--- src/rtl/rtdf_pkg.sv ---
// Shared constants and helpers for the real-time data feed sample path.
// Buffer sizing is derived here so the top and its users agree on widths.
package rtdf_pkg;

   localparam int WORD_W_DEF   = 16;
   localparam int SAMPLE_W_DEF = 3;

   function automatic int clog2(input int v);
      int r;
      r = 0;
      for (int i = 0; i < 31; i++)
         if ((1 << i) < v) r = i + 1;
      return r;
   endfunction

   // Room for one word plus up to two samples of leftover bits.
   function automatic int buf_w(input int ww, input int sw);
      return ww + 2 * sw;
   endfunction

endpackage

--- src/rtl/rtdf_bit_reverse.sv ---
// Optional bit reversal of a vector; plain pass-through when disabled.
module rtdf_bit_reverse #(
   parameter int WIDTH  = 8,
   parameter bit ENABLE = 1'b0
) (
   input  logic [WIDTH-1:0] data_i,
   output logic [WIDTH-1:0] data_o
);

   for (genvar i = 0; i < WIDTH; i++) begin : g_bit
      assign data_o[i] = ENABLE ? data_i[WIDTH-1-i] : data_i[i];
   end

endmodule

--- src/rtl/rtdf_sample_unpacker.sv ---
// Word-to-sample gearbox: pops SAMPLE_W bits per clock from a bit buffer
// refilled with whole FIFO words, carrying leftovers across word boundaries.
module rtdf_sample_unpacker
   import rtdf_pkg::*;
#(
   parameter int WORD_W    = WORD_W_DEF,
   parameter int SAMPLE_W  = SAMPLE_W_DEF,
   parameter bit MSB_FIRST = 1'b0,
   parameter int CNT_W     = 32
) (
   input  logic                clk,
   input  logic                reset,
   input  logic                word_valid,
   input  logic [WORD_W-1:0]   word_data,
   output logic                word_rd,
   input  logic                flush,
   input  logic                halt,
   output logic                sample_valid,
   output logic [SAMPLE_W-1:0] sample_data,
   output logic [clog2(buf_w(WORD_W, SAMPLE_W)+1)-1:0] fill_level,
   output logic [CNT_W-1:0]    sample_count,
   output logic [15:0]         underrun_count
);

   localparam int BUF_W = buf_w(WORD_W, SAMPLE_W);
   localparam int FW    = clog2(BUF_W + 1);

   localparam logic [FW-1:0] SW_F  = FW'(SAMPLE_W);
   localparam logic [FW-1:0] WW_F  = FW'(WORD_W);
   localparam logic [FW-1:0] LIM_F = FW'(BUF_W - WORD_W);

   logic [BUF_W-1:0]    bits_q, bits_d;
   logic [FW-1:0]       fill_q, fill_d, fill_ap;
   logic                started_q, started_d;
   logic                sv_q, sv_d;
   logic [SAMPLE_W-1:0] sd_q, sd_d;
   logic [CNT_W-1:0]    cnt_q, cnt_d;
   logic [15:0]         und_q, und_d;

   logic                active, pop, push;
   logic [WORD_W-1:0]   ingest;
   logic [SAMPLE_W-1:0] sample;

   rtdf_bit_reverse #(.WIDTH(WORD_W), .ENABLE(MSB_FIRST)) u_rev_word (
      .data_i (word_data),
      .data_o (ingest)
   );

   rtdf_bit_reverse #(.WIDTH(SAMPLE_W), .ENABLE(MSB_FIRST)) u_rev_smp (
      .data_i (bits_q[SAMPLE_W-1:0]),
      .data_o (sample)
   );

   assign active  = !reset && !halt && !flush;
   assign pop     = active && (fill_q >= SW_F);
   assign fill_ap = pop ? fill_q - SW_F : fill_q;
   // Space check is on the post-pop fill so push and pop can share a cycle.
   assign push    = active && word_valid && (fill_ap <= LIM_F);
   assign word_rd = push;

   always_comb begin
      bits_d    = bits_q;
      fill_d    = fill_q;
      started_d = started_q;
      sv_d      = 1'b0;
      sd_d      = sd_q;
      cnt_d     = cnt_q;
      und_d     = und_q;
      if (!halt && flush) begin
         bits_d    = '0;
         fill_d    = '0;
         started_d = 1'b0;
      end else if (!halt) begin
         if (pop) begin
            bits_d    = bits_q >> SAMPLE_W;
            started_d = 1'b1;
            sv_d      = 1'b1;
            sd_d      = sample;
            cnt_d     = cnt_q + CNT_W'(1);
         end else if (started_q && und_q != 16'hFFFF) begin
            und_d = und_q + 16'd1;
         end
         if (push)
            bits_d = bits_d | ({{(BUF_W-WORD_W){1'b0}}, ingest} << fill_ap);
         fill_d = fill_ap + (push ? WW_F : '0);
      end
   end

   always_ff @(posedge clk) begin
      if (reset) begin
         bits_q    <= '0;
         fill_q    <= '0;
         started_q <= 1'b0;
         sv_q      <= 1'b0;
         sd_q      <= '0;
         cnt_q     <= '0;
         und_q     <= '0;
      end else begin
         bits_q    <= bits_d;
         fill_q    <= fill_d;
         started_q <= started_d;
         sv_q      <= sv_d;
         sd_q      <= sd_d;
         cnt_q     <= cnt_d;
         und_q     <= und_d;
      end
   end

   assign sample_valid   = sv_q;
   assign sample_data    = sd_q;
   assign fill_level     = fill_q;
   assign sample_count   = cnt_q;
   assign underrun_count = und_q;

endmodule

--- config.mk ---
export PLATFORM = asap7
export DESIGN_NAME = rtdf_sample_unpacker
export DESIGN_NICKNAME = d
export VERILOG_FILES = /design/src/rtl/rtdf_pkg.sv /design/src/rtl/rtdf_bit_reverse.sv /design/src/rtl/rtdf_sample_unpacker.sv
export SDC_FILE = /design/constraint.sdc
export NUM_CORES = 1
export LEC_CHECK = 0
export BUFFER_PORTS_ARGS = -buffer_cell BUFx2_ASAP7_75t_R
export CORE_UTILIZATION = 40
export CORNER = TC
export DETAILED_ROUTE_END_ITERATION = 12
export GPL_TIMING_DRIVEN = 0
export PLACE_DENSITY = 0.58
export REMOVE_ABC_BUFFERS = 1
export SYNTH_ARGS = -nofsm -noshare
export SYNTH_HDL_FRONTEND = slang
export SYNTH_HIERARCHICAL = 1
export SYNTH_MINIMUM_KEEP_SIZE = 0
export SYNTH_SLANG_ARGS = --single-unit
--- constraint.sdc ---
# times in ps, capacitances in fF
create_clock -name clk -period 970 [get_ports clk]
set_clock_uncertainty 15 [all_clocks]
set_input_delay 145.5 -clock clk [delete_from_list [all_inputs] [get_ports clk]]
set_output_delay 145.5 -clock clk [all_outputs]
set_load 0.5 [all_outputs]
# --- Yosys cells after proc, flatten, opt, wreduce, memory -nomap -nowiden ---
# Cells that the tools add are included.
word_totals:
  reg_bits: 80
  latch_bits: 0
  ramBits: 0
  romBits: 0
  inputBits: 21
  output_inout_bits: 58
  elab_cells: 41
  mem_count: 0
classes:
  add_sub_neg: 4
  mul: 0
  div_mod_pow: 0
  order_cmp: 2
  n_eq_ne: 1
  shifts: 1
  muxes: 7
  n_bitwise: 4
  reduce_logical: 15
ops:
  columns: ["operator", "count"]
  rows:
  - ["two-way mux 22 bit", 4]
  - ["adder 32 x 1 -> 32 bit (second input constant)", 1]
  - ["bitwise OR 22 bit", 1]
  - ["left shift 16 x 5 -> 22 bit", 1]
  - ["adder 16 x 1 -> 16 bit (second input constant)", 1]
  - ["inequality test 16 bit (second input constant)", 1]
  - ["two-way mux 5 bit", 2]
  - ["logical AND 1 bit", 7]
  - ["adder 5 bit", 1]
  - [">= comparator 5 x 2 -> 1 bit (second input constant)", 1]
  - ["less-or-equal comparator 5 x 3 -> 1 bit (second input constant)", 1]
  - ["subtractor 5 x 2 -> 5 bit (second input constant)", 1]
  - ["AND reduction 4 bit", 1]
  - ["zero test 1 bit", 3]
  - ["inverter 1 bit", 3]
  - ["AND reduction 3 bit", 1]
  - ["OR reduction 3 bit", 1]
  - ["AND reduction 2 bit", 1]
  - ["OR reduction 2 bit", 1]
  - ["two-way mux 1 bit", 1]

# --- Logic depth before layout (Yosys ltp) ---
# Gate-level depths: netlist of the first run.
depth:
  ltp_word: 9
  ltp_mapped: 11
  depth_no_buf: 8

# --- By module ---
# The synthesis of the first run kept the hierarchy.
modules_own_cells:
  columns: ["mod", "n_inst", "cells_per_inst", "area_per_inst_um2", "seq_area_each_um2"]
  rows:
  - ["rtdf_sample_unpacker", 1, 614, 71.675, 23.328]
  - ["rtdf_bit_reverse (u_rev_word)", 1, 16, 1.166, 0.000]
  - ["rtdf_bit_reverse (u_rev_smp)", 1, 3, 0.219, 0.000]

# --- Least setup slack after synthesis of the first run ---
# No wires, ideal clock.
synth_timing:
  path_type: "in2out"
  start: "in flush"
  end: "out word_rd"
  t_arrival_ps: 356.6
  setup_slack_ps: 452.9
  stages: 7
  path_buffers: 3
  cell_sequence: "BUFx4f OR3x1 BUFx6f OR4x1 AO221x1 OA21x2 BUFx2"
synth_via:
  elab_chain_len: 6
  word_cells_on_any_way: 7
  cone_classes: "order compare: 1; mux: 1; reduce/logical: 5"
synth_lines:
  columns: ["element", "line", "text"]
  rows:
  - ["start: declaration", "rtdf_sample_unpacker.sv:16", "input logic flush,"]
  - ["zero test 1 bit (*)", "rtdf_sample_unpacker.sv:54", "assign active = !reset && !halt && !flush;"]
  - ["logical AND 1 bit (*)", "rtdf_sample_unpacker.sv:54", null]
  - ["logical AND 1 bit", "rtdf_sample_unpacker.sv:55", "assign pop = active && (fill_q >= SW_F);"]
  - ["two-way mux 5 bit", "rtdf_sample_unpacker.sv:56", "assign fill_ap = pop ? fill_q - SW_F : fill_q;"]
  - ["less-or-equal comparator 5 x 3 -> 1 bit", "rtdf_sample_unpacker.sv:58", "assign push = active && word_valid && (fill_ap <= LIM_F);"]
  - ["logical AND 1 bit (*)", "rtdf_sample_unpacker.sv:58", null]
  - ["end: declaration", "rtdf_sample_unpacker.sv:15", "output logic word_rd,"]
# Mark *: on every way between the ends. The rest lies on a longest branch, timed or not.

# --- Worst setup path in the final report of the first run ---
layout_timing:
  start: "in halt"
  end: "out word_rd"
layout_via:
  elab_chain_len: 7
  word_cells_on_any_way: 8
  cone_classes: "order compare: 1; mux: 1; reduce/logical: 6"
layout_lines:
  columns: ["element", "line", "text"]
  rows:
  - ["start: declaration", "rtdf_sample_unpacker.sv:17", "input logic halt,"]
  - ["zero test 1 bit (*)", null, null]
  - ["logical AND 1 bit (*) (2 in a row)", "rtdf_sample_unpacker.sv:54", null]
  - ["logical AND 1 bit", "rtdf_sample_unpacker.sv:55", null]
  - ["two-way mux 5 bit", "rtdf_sample_unpacker.sv:56", null]
  - ["less-or-equal comparator 5 x 3 -> 1 bit", "rtdf_sample_unpacker.sv:58", null]
  - ["logical AND 1 bit (*)", "rtdf_sample_unpacker.sv:58", null]
# Marks and branches as above.

==> run metrics, run 1 <==
relative slew slack 12.5%; residual DRC count 0; post-synth cell types 37; CP Class input pin to output pin; vias in the first global route between 5,000 and 6,000; Worst Path Required about 810 ps; RSZ-0062 raised after global routing no; cell count after synthesis around 630; Top Family by Delay on Critical Path compound AO/OA/AOI/OAI gates; Worst-path clk slew between 20 and 25 ps; Hold-fix buffers, CTS 0; first-pass GRT wire length 2470 um; top post-synthesis cells by area DFFHQNx1 32%, NAND2x1 8.6%, AND3x1 8.3%; port buffer count between 70 and 80; Crit. End Element output pin; top-area cell type share of the netlist area 31.9%; final std cells w/o fill 773; Final HPWL DP approximately 1100 um; MaxCap Viol Count 0; Synth area leader DFFHQNx1; Congestion Overflow GR 0; via/cell ratio 7.21; worst slew pin tran about 280 ps; Final Max Tran Viols 0; fin nets between 600 and 700; worst r2r path cells 8; Clock Sinks 80; peak supply drop approximately 0.62 mV; post-CTS sizing 0; Hold Startpoint started_q$_SDFFE_PP0P_; Worst R2R End bits_q[14]$_SDFFE_PP0N_; Max H-tree Level 3; Hold Crit Depth 1; TritonCTS clock tree done; worst path arrival time 630 ps; CP peak stage delay 132 ps; synthesis-stage register bit count 80; crit share post-route between 80% and 90%; cts bufs inserted 9; placed cells between 700 and 800; Die ar. about 240 um^2; top_reg_cell synth DFFHQNx1; first drt pass iteration count 4; total power per unit cell area 2270 nW/um^2; share of layout cells above drive strength 1 approximately 33%; outcome completed; setup violators final 0; Hold Violations, Final 0; Worst-Skew Late Latency ~66 ps; Root Buffer BUFx4; Pleak approximately 76 nW; row cnt 49; worst path bufs/invs 3; core area around 180 um^2; Yosys warning total 34; Hold Path Sink started_q$_SDFFE_PP0P_; min Tclk post-route ~800 ps; synth cell count leaders 80 x DFFHQNx1, 80 x INVx1, 72 x NAND2x1; Worst setup SP type input pin; Hold WC Path Type flip-flop to flip-flop; Avg Inst Size Synth between 0.1 and 0.15 um^2; Mapped Area around 73 um^2; Starting Density roughly two fifths; gr usage total around 7.7%; Seq/Total Area, Yosys between 30% and 40%; largest net degree at the start of global routing 32; CP cell instances BUFx2 > OR3x1 > AO21x1 > INVx3 > AO221x1 > OA21x2 > BUFx2; most frequent cell on the critical path BUFx2; Util after Layout ~45%; First DRT Iteration DRCs 183; reg2reg start fill_level[0]$_SDFFE_PP0N_; deepest clock path buffer count 2; Die Wd between 15 and 20 um; # Post-CTS Setup Buffers 0; vias 5,577; flop-to-flop setup slack about 300 ps; CP Max Fanout 28; CP max stage cell AO21x1; wire per inst 1.98 um; post-route ant nets 0; ys async rst share 0%; fmax between 1000 and 1500 MHz; DIE HEIGHT ~16 um; antenna cell count 0; routability cong. 0.552; total negative slack 0 ps; Area growth syn-to-layout 8.86%; final wirelength roughly 1500 um; Final Power around 0.18 mW; I/O Pins between 70 and 80
[layer usage]
metal	global-route usage (%)	wire [um]
M2	18.4	651
M3	14.6	708
M4	2.21	127
M5	2.31	46
M6	0	0
M7	0	0
[power by group]
group	switching (mW)	internal, mW
Clock	0.0375	0.0258
Combinational	0.00929	0.00833
Sequential	0.000979	0.0982
[cells by family (layout without fill, tap and decap cells)]
kind of cell    count (synthesis)  after routing  synth area share (%)
compound gates                140            140                  22.3
xor+xnor                        7              7                  1.58
buf+inv                       134            176                  10.5
flops                          80             80                  31.9
simple gates                  272            272                  33.7
[worst max-delay path by stage]
stage                     startpoint      end  cells past startpoint
final                           halt  word_rd                      7
after global placement          halt  word_rd                      7
after CTS                       halt  word_rd                      7
after global routing            halt  word_rd                      7
after detailed placement        halt  word_rd                      7
after floorplan                reset  word_rd                      5
[layout make-up]
class / instances / area [um^2]
Clock buffer: 11 / 1.24
Clock inverter: 5 / 0.467
Fill cell: 998 / 98.4
Inverter: 81 / 3.59
Multi-Input combinational cell: 419 / 42.0
Sequential cell: 80 / 23.3
Tap cell: 98 / 2.86
Timing Repair Buffer: 79 / 6.01
[sequential cells by signal, indices dropped and copies added (netlist names)]
signal          count
sample_count       32
bits_q             22
underrun_count     16
fill_level          5
sample_data         3
sample_valid        1
started_q           1
[metrics by stage]
| step | hold WS, ps | area [um^2] | setup slack [ps] |
|---|---|---|---|
| after floorplan | 36.5 | 68.9 | 347 |
| after global placement | 38.5 | 77.5 | 179 |
| after detailed placement | 40.4 | 77.8 | 180 |
| after CTS | 40.2 | 79.5 | 180 |
| after global routing | 41.9 | 79.5 | 157 |
| final | 38.9 | 79.5 | 180 |
[cells in the final DEF, fill, tap and decap left out, types with 2 or more instances in the layout]
master     n
OR5x1      4
NOR3x1     2
OA211x2   27
AO221x1   19
DFFHQNx1  80
OR4x2      2
XNOR2x2    5
INVx3      3
AND2x2    32
NAND2x1   72
AO32x1     3
OA21x2    31
AND3x1    69
OA31x2     2
AND4x1     3
AO33x2     2
OR4x1     23
BUFx2     78
OAI21x1    9
INVx1     79
AO21x1    31
OR2x2     19
BUFx4      9
NOR2x1    10
XNOR2x1    2
OR3x1     33
INVx5      2
AO22x1     2
AO211x2    3
AOI21x1    8
[worst reg2reg max path, stage by stage (launching register included)]
cell and delay [ps]:
DFFHQNx1 122, OR2x2 66, AO21x1 126, INVx3 107, AO221x1 60, OA21x2 43, AND2x2 42, OA211x2 47
OA211x2 33
(Power assumes the default switching activity.)
==> run 2: changes to the inputs <==
Settings changed: PLACE_DENSITY 0.58 to 0.6.
Clock period 970 ps to 647 ps, I/O delays scaled along.
==> run 2 against run 1 <==
- sequential share of layout area is 0.11 points lower
- core utilization up 0.22 points
- clock-buffer cell count is 2 higher
- sequential power grew 50%
- non-clock buffer count is the same
- critical path depth unchanged
- via count is 0.68% lower
- total power is 58% higher
- critical path type unchanged
- largest cell class unchanged
==> run metrics, run 2 (same netlist as run 1, synthesis figures left out) <==
final wirelength 1540 um (+0.33%); Final HPWL DP 1130 um (+0.99%); Hold Startpoint started_q$_SDFFE_PP0P_; Starting Density 41.1% (unchanged); Crit. End Element output pin; total negative slack 0 ps (unchanged); Worst setup SP type input pin; first-pass GRT wire length 2480 um (+0.65%); fmax 1620 MHz; commonest non-fill, non-tap cells in the layout 79 x INVx1, 79 x BUFx2, 78 x DFFHQNx1; deepest clock path buffer count 2 (unchanged); wire per inst 1.99 um (+0.46%); Hold Violations, Final 0 (unchanged); Worst Path Required 535 ps (-275 ps); gr usage total 7.74% (+0.049 points); cts bufs inserted 9 (unchanged); post-route ant nets 0 (unchanged); RSZ-0062 raised after global routing no; antenna cell count 0 (unchanged); crit path from halt; Hold WC Path Type flip-flop to flip-flop; relative slew slack 51.6% (+39 points); peak supply drop 1.02 mV (+65%); outcome completed; Worst-Skew Late Latency 66 ps (about the same); top layer in use M5; Final Power 0.285 mW (+58%); CP Max Fanout 28 (unchanged); DIE HEIGHT 15.5 um (unchanged); Die ar. 241 um^2 (unchanged); reg2reg start fill_level[4]$_SDFFE_PP0N_; number of flip-flops in the largest register 32 (unchanged); Root Buffer BUFx4; M3 WL 737 um (+4.1%); worst setup margin 28.8 ps (-151 ps); Final Max Tran Viols 0 (unchanged); Hold-fix buffers, CTS 0 (unchanged); Die Wd 15.5 um (unchanged); Util after Layout 44.9% (+0.22 points); M4 wire len 129 um (+1.6%); vias 5,539 (-0.68%); vias in the first global route 5,252 (+4.6%); Clock Sinks 80 (unchanged); share of layout cells above drive strength 1 33.2% (+0.35 points); row cnt 49 (unchanged); I/O Pins 79 (unchanged); fin nets 691 (unchanged); M2 Wirelength 628 um (-3.5%); core area 178 um^2 (unchanged); Congestion Overflow GR 0 (unchanged); via/cell ratio 7.17 (-0.55%); port buffer count 78 (unchanged); routability cong. 0.545 (-1.3%); worst path arrival time 506 ps (-124 ps); worst slew pin tran 155 ps (-125 ps); total power per unit cell area 3570 nW/um^2 (+58%); setup violators final 0 (unchanged); DP Worst Slack -54.9 ps (-235 ps); crit share post-route around 96%; Area growth syn-to-layout 9.40%; Pleak 77.1 nW (+1.1%); largest net degree at the start of global routing 32 (unchanged); min Tclk post-route around 620 ps; first drt pass iteration count 4 (unchanged); First DRT Iteration DRCs 239 (+31%); residual DRC count 0 (unchanged); Max H-tree Level 3 (unchanged); Worst-path clk slew 26 ps (about the same); TritonCTS clock tree done; CP Class input pin to output pin; MaxCap Viol Count 0 (unchanged)
==> run 2: worst paths after layout <==
kind                                           to  slack, ps  depth (start not counted)
setup / recovery                          word_rd         29                          7
hold / removal             started_q$_SDFFE_PP0P_         38                          1
setup reg to reg  underrun_count[14]$_SDFFE_PP0P_         97                          8
hold reg to reg            started_q$_SDFFE_PP0P_         38                          1
==> run 2: per-layer routing <==
layer / track usage, % / vias to the layer above
M1: - / 2243
M2: 18.1 / 2978
M3: 15.2 / 267
M4: 2.27 / 51
M5: 2.04 / 0
M6: 0 / 0
M7: 0 / -
==> run 2: area by class of cell <==
| cell class | count | area, um^2 |
|---|---|---|
| clock buffers | 13 | 1.84 |
| clock inverters | 2 | 0.204 |
| fillers | 957 | 98.0 |
| inverters | 81 | 3.60 |
| multi-input cells | 419 | 42.1 |
| flip-flops and latches | 80 | 23.4 |
| well taps | 98 | 2.86 |
| repair buffers | 79 | 6.01 |
==> run 2: what timing repair did <==
action                     in CTS  in global routing
gates resized for setup         1                  3
pin swaps                       0                  1
setup buffers                   0                  0
setup endpoints to repair       6                  1
==> run 2: power breakdown <==
part	internal (mW)	switching [mW]	leakage, nW
clock	0.0567	0.0536	2.73
sequential	0.147	0.00148	17.7
combinational	0.0125	0.0139	56.7
==> run 2: worst max-delay path: stages <==
cell and delay, ps:
BUFx2 44, OR3x1 74, AO21x2 82, INVx4 65
AO221x1 48, OA21x2 41, BUFx2 27
==> run 2: through the flow <==
stage / hold slack [ps] / instances / instance area, um^2
6_report: 38.2 / 772 / 79.9
5_1_grt: 39.3 / 772 / 79.9
4_1_cts: 38.9 / 772 / 79.9
3_5_place_dp: 39.1 / 757 / 77.8
3_3_place_gp: 38.6 / 756 / 77.5
2_1_floorplan: 36.5 / 580 / 68.9
==> run 3: changes to the inputs <==
Settings changed: ABC_AREA from default to 1, CORE_MARGIN from default to 1.
==> run 3 against run 2 <==
- area after synthesis rose by 2.1%
- sequential cell count did not move
- non-clock buffer count rose by 12
- critical path type unchanged
- worst setup slack improved by 23 ps
==> run metrics, run 3 <==
outcome completed; Hold-fix buffers, CTS 0 (unchanged); I/O Pins 79 (unchanged); Area growth syn-to-layout 10.8%; commonest non-fill, non-tap cell in the layout INVx1; first drt pass iteration count 4 (unchanged); Die Wd 15.7 um (+0.91%); placed cells 791 (+4.5%); RSZ-0062 raised after global routing no; Pleak 76.7 nW (-0.49%); fmax 1680 MHz (+3.8%); first-pass GRT wire length 2330 um (-6.2%); Crit. End Element output pin; synth cell count leaders 100 x INVx1, 80 x DFFHQNx1, 79 x AO21x1; Worst-path clk slew 24 ps (-2 ps); commonest non-fill, non-tap cells in the layout 99 x INVx1, 80 x DFFHQNx1, 79 x AO21x1; routability cong. 0.548 (+0.53%); top-area cell type share of the netlist area 31.3% (-0.66 points); Util after Layout 45.0% (+0.069 points); Seq/Total Area, Yosys 31.3% (-0.66 points); post-synth cell types 30 (-19%); Max H-tree Level 3 (unchanged); Yosys warning total 34 (unchanged); Final Max Tran Viols 0 (unchanged); gr usage total 7.13% (-0.61 points); largest net degree at the start of global routing 31 (-3.1%); multi-input logic area 42.8 um^2 (+1.7%); fin nets 734 (+6.2%); deepest clock path buffer count 2 (unchanged); Filler Cell Count 959 (+0.21%); vias in the first global route 5,114 (-2.6%); Worst Path Required 535 ps (about the same); ys async rst share 0% (unchanged); Worst-Skew Late Latency 65 ps (about the same); Hold Violations, Final 0 (unchanged); vias 5,297 (-4.4%); Final Power 0.279 mW (-2.3%); worst slew pin tran 238 ps (+83.0 ps); share of layout cells above drive strength 1 23.0% (-10 points); CP Class input pin to output pin; worst path arrival time 484 ps (-23 ps); peak supply drop 1.01 mV (-1.3%); Synth area leader DFFHQNx1; Hold WC Path Type flip-flop to flip-flop; MaxCap Viol Count 0 (unchanged); crit share post-route 92.1% (-3.5 points); Root Buffer BUFx4; final wirelength 1400 um (-9.2%); final std cells w/o fill 818 (+6.0%); Final HPWL DP 1090 um (-4.3%); cell count after synthesis 658 (+3.9%); total power per unit cell area 3370 nW/um^2 (-5.5%); cts bufs inserted 9 (unchanged); top post-synthesis cells by area DFFHQNx1 31%, AOI21x1 10%, AO21x1 9.3%; setup violators final 0 (unchanged); Avg Inst Size Synth 0.113 um^2 (-1.8%); via/cell ratio 6.48 (-9.7%); min Tclk post-route 596 ps (-22.5 ps); First DRT Iteration DRCs 38 (-84%); port buffer count 78 (unchanged); number of flip-flops in the largest register 32 (unchanged); top_reg_cell synth DFFHQNx1; Starting Density 40.6% (-0.47 points); Worst setup SP type input pin; wire per inst 1.71 um (-14%); post-route ant nets 0 (unchanged); DIE HEIGHT 15.7 um (+0.91%); Clock Sinks 80 (unchanged); most frequent cell after synthesis INVx1; residual DRC count 0 (unchanged); antenna cell count 0 (unchanged); row cnt 50 (+2.0%); Congestion Overflow GR 0 (unchanged); relative slew slack 25.7% (-26 points); total negative slack 0 ps (unchanged); TritonCTS clock tree done; Die ar. 245 um^2 (+1.8%); Mapped Area 74.6 um^2 (+2.1%); CP Max Fanout 24 (-14%); Register Area 23.3 um^2 (-0.13%); core area 184 um^2 (+3.3%); synthesis-stage register bit count 80 (unchanged)
## run 3: changes by cell type in the layout (fill, tap and decap cells not counted), sizes merged, moves of 13 or more
| cell | change |
|---|---|
| NAND2 | -13 |
| OR4 | -23 |
| OAI21 | +42 |
| AO21 | +49 |
| OR3 | -28 |
| BUF | +13 |
| INV | +22 |
| NOR2 | +45 |
| OA21 | -19 |
| OA211 | -26 |
| OR2 | -17 |
| AOI21 | +59 |
| AND3 | -23 |
| AO221 | -19 |
## run 3: cell families (layout without fill, tap and decap cells)
logic type | Yosys count | in the layout | synth area share (%)
simple gates | 210 | 210 | 26.1
xor+xnor | 5 | 5 | 1.08
flops | 80 | 80 | 31.3
compound gates | 213 | 213 | 30.2
buf+inv | 150 | 210 | 11.4
## run 3: final cells by class
| cell class | instances | share of cell area [%] |
|---|---|---|
| Multi-Input combinational cell | 428 | 51.7 |
| Sequential cell | 80 | 28.2 |
| Timing Repair Buffer | 91 | 8.54 |
| Inverter | 103 | 5.63 |
| Tap cell | 100 | 3.53 |
| Clock buffer | 14 | 2.13 |
| Clock inverter | 2 | 0.229 |
## run 3: layer usage
metal  routed length (um)  track usage, %  vias to the layer above
M1                      -               -                     2224
M2                    604            16.8                     2825
M3                    657            13.6                      212
M4                    102            2.14                       36
M5                     32            2.16                        0
M6                      0               0                        0
M7                      0               0                        -
## run 3: timing repair
| action | in CTS | in global routing |
|---|---|---|
| pin swaps | 1 | 1 |
| resized for setup | 0 | 1 |
| setup endpoints to repair | 1 | 4 |
| hold endpoints to repair | 0 | 0 |
| setup buffers | 1 | 10 |
| cloned | 0 | 0 |
## run 3: worst paths after layout
| kind | start | end | slack [ps] | cells after the start |
|---|---|---|---|---|
| max reg2reg | fill_level[0]$_SDFFE_PP0N_ | underrun_count[12]$_SDFFE_PP0P_ | 96 | 11 |
| min reg2reg | started_q$_SDFFE_PP0P_ | started_q$_SDFFE_PP0P_ | 39 | 1 |
| max | reset | word_rd | 51 | 10 |
| min | started_q$_SDFFE_PP0P_ | started_q$_SDFFE_PP0P_ | 39 | 1 |
## run 3: where the power goes
group          total [mW]  internal (mW)  switching (mW)
sequential          0.148          0.147        0.000902
clock               0.105         0.0517          0.0528
combinational      0.0262         0.0102          0.0160
total               0.279          0.209          0.0697
## run 3: worst max-delay path: stages
cell and delay, ps:
BUFx2 63, NOR3x2 61, OAI21x1 55, NOR2x2 39, NOR2x2 44, NAND2x1 21, INVx1 12, AO21x2 34
INVx5 20, BUFx2 25
## run 3: stage by stage
| step | hold WS [ps] | instance area [um^2] | setup WS [ps] |
|---|---|---|---|
| 3_3_place_gp | 38.3 | 79.3 | -127 |
| 3_5_place_dp | 39.2 | 79.7 | -53.7 |
| 5_1_grt | 40.7 | 82.7 | 26.8 |
| 4_1_cts | 39.0 | 81.7 | 4.90 |
| 6_report | 38.7 | 82.7 | 51.3 |
| 2_1_floorplan | 36.0 | 70.7 | 53.2 |
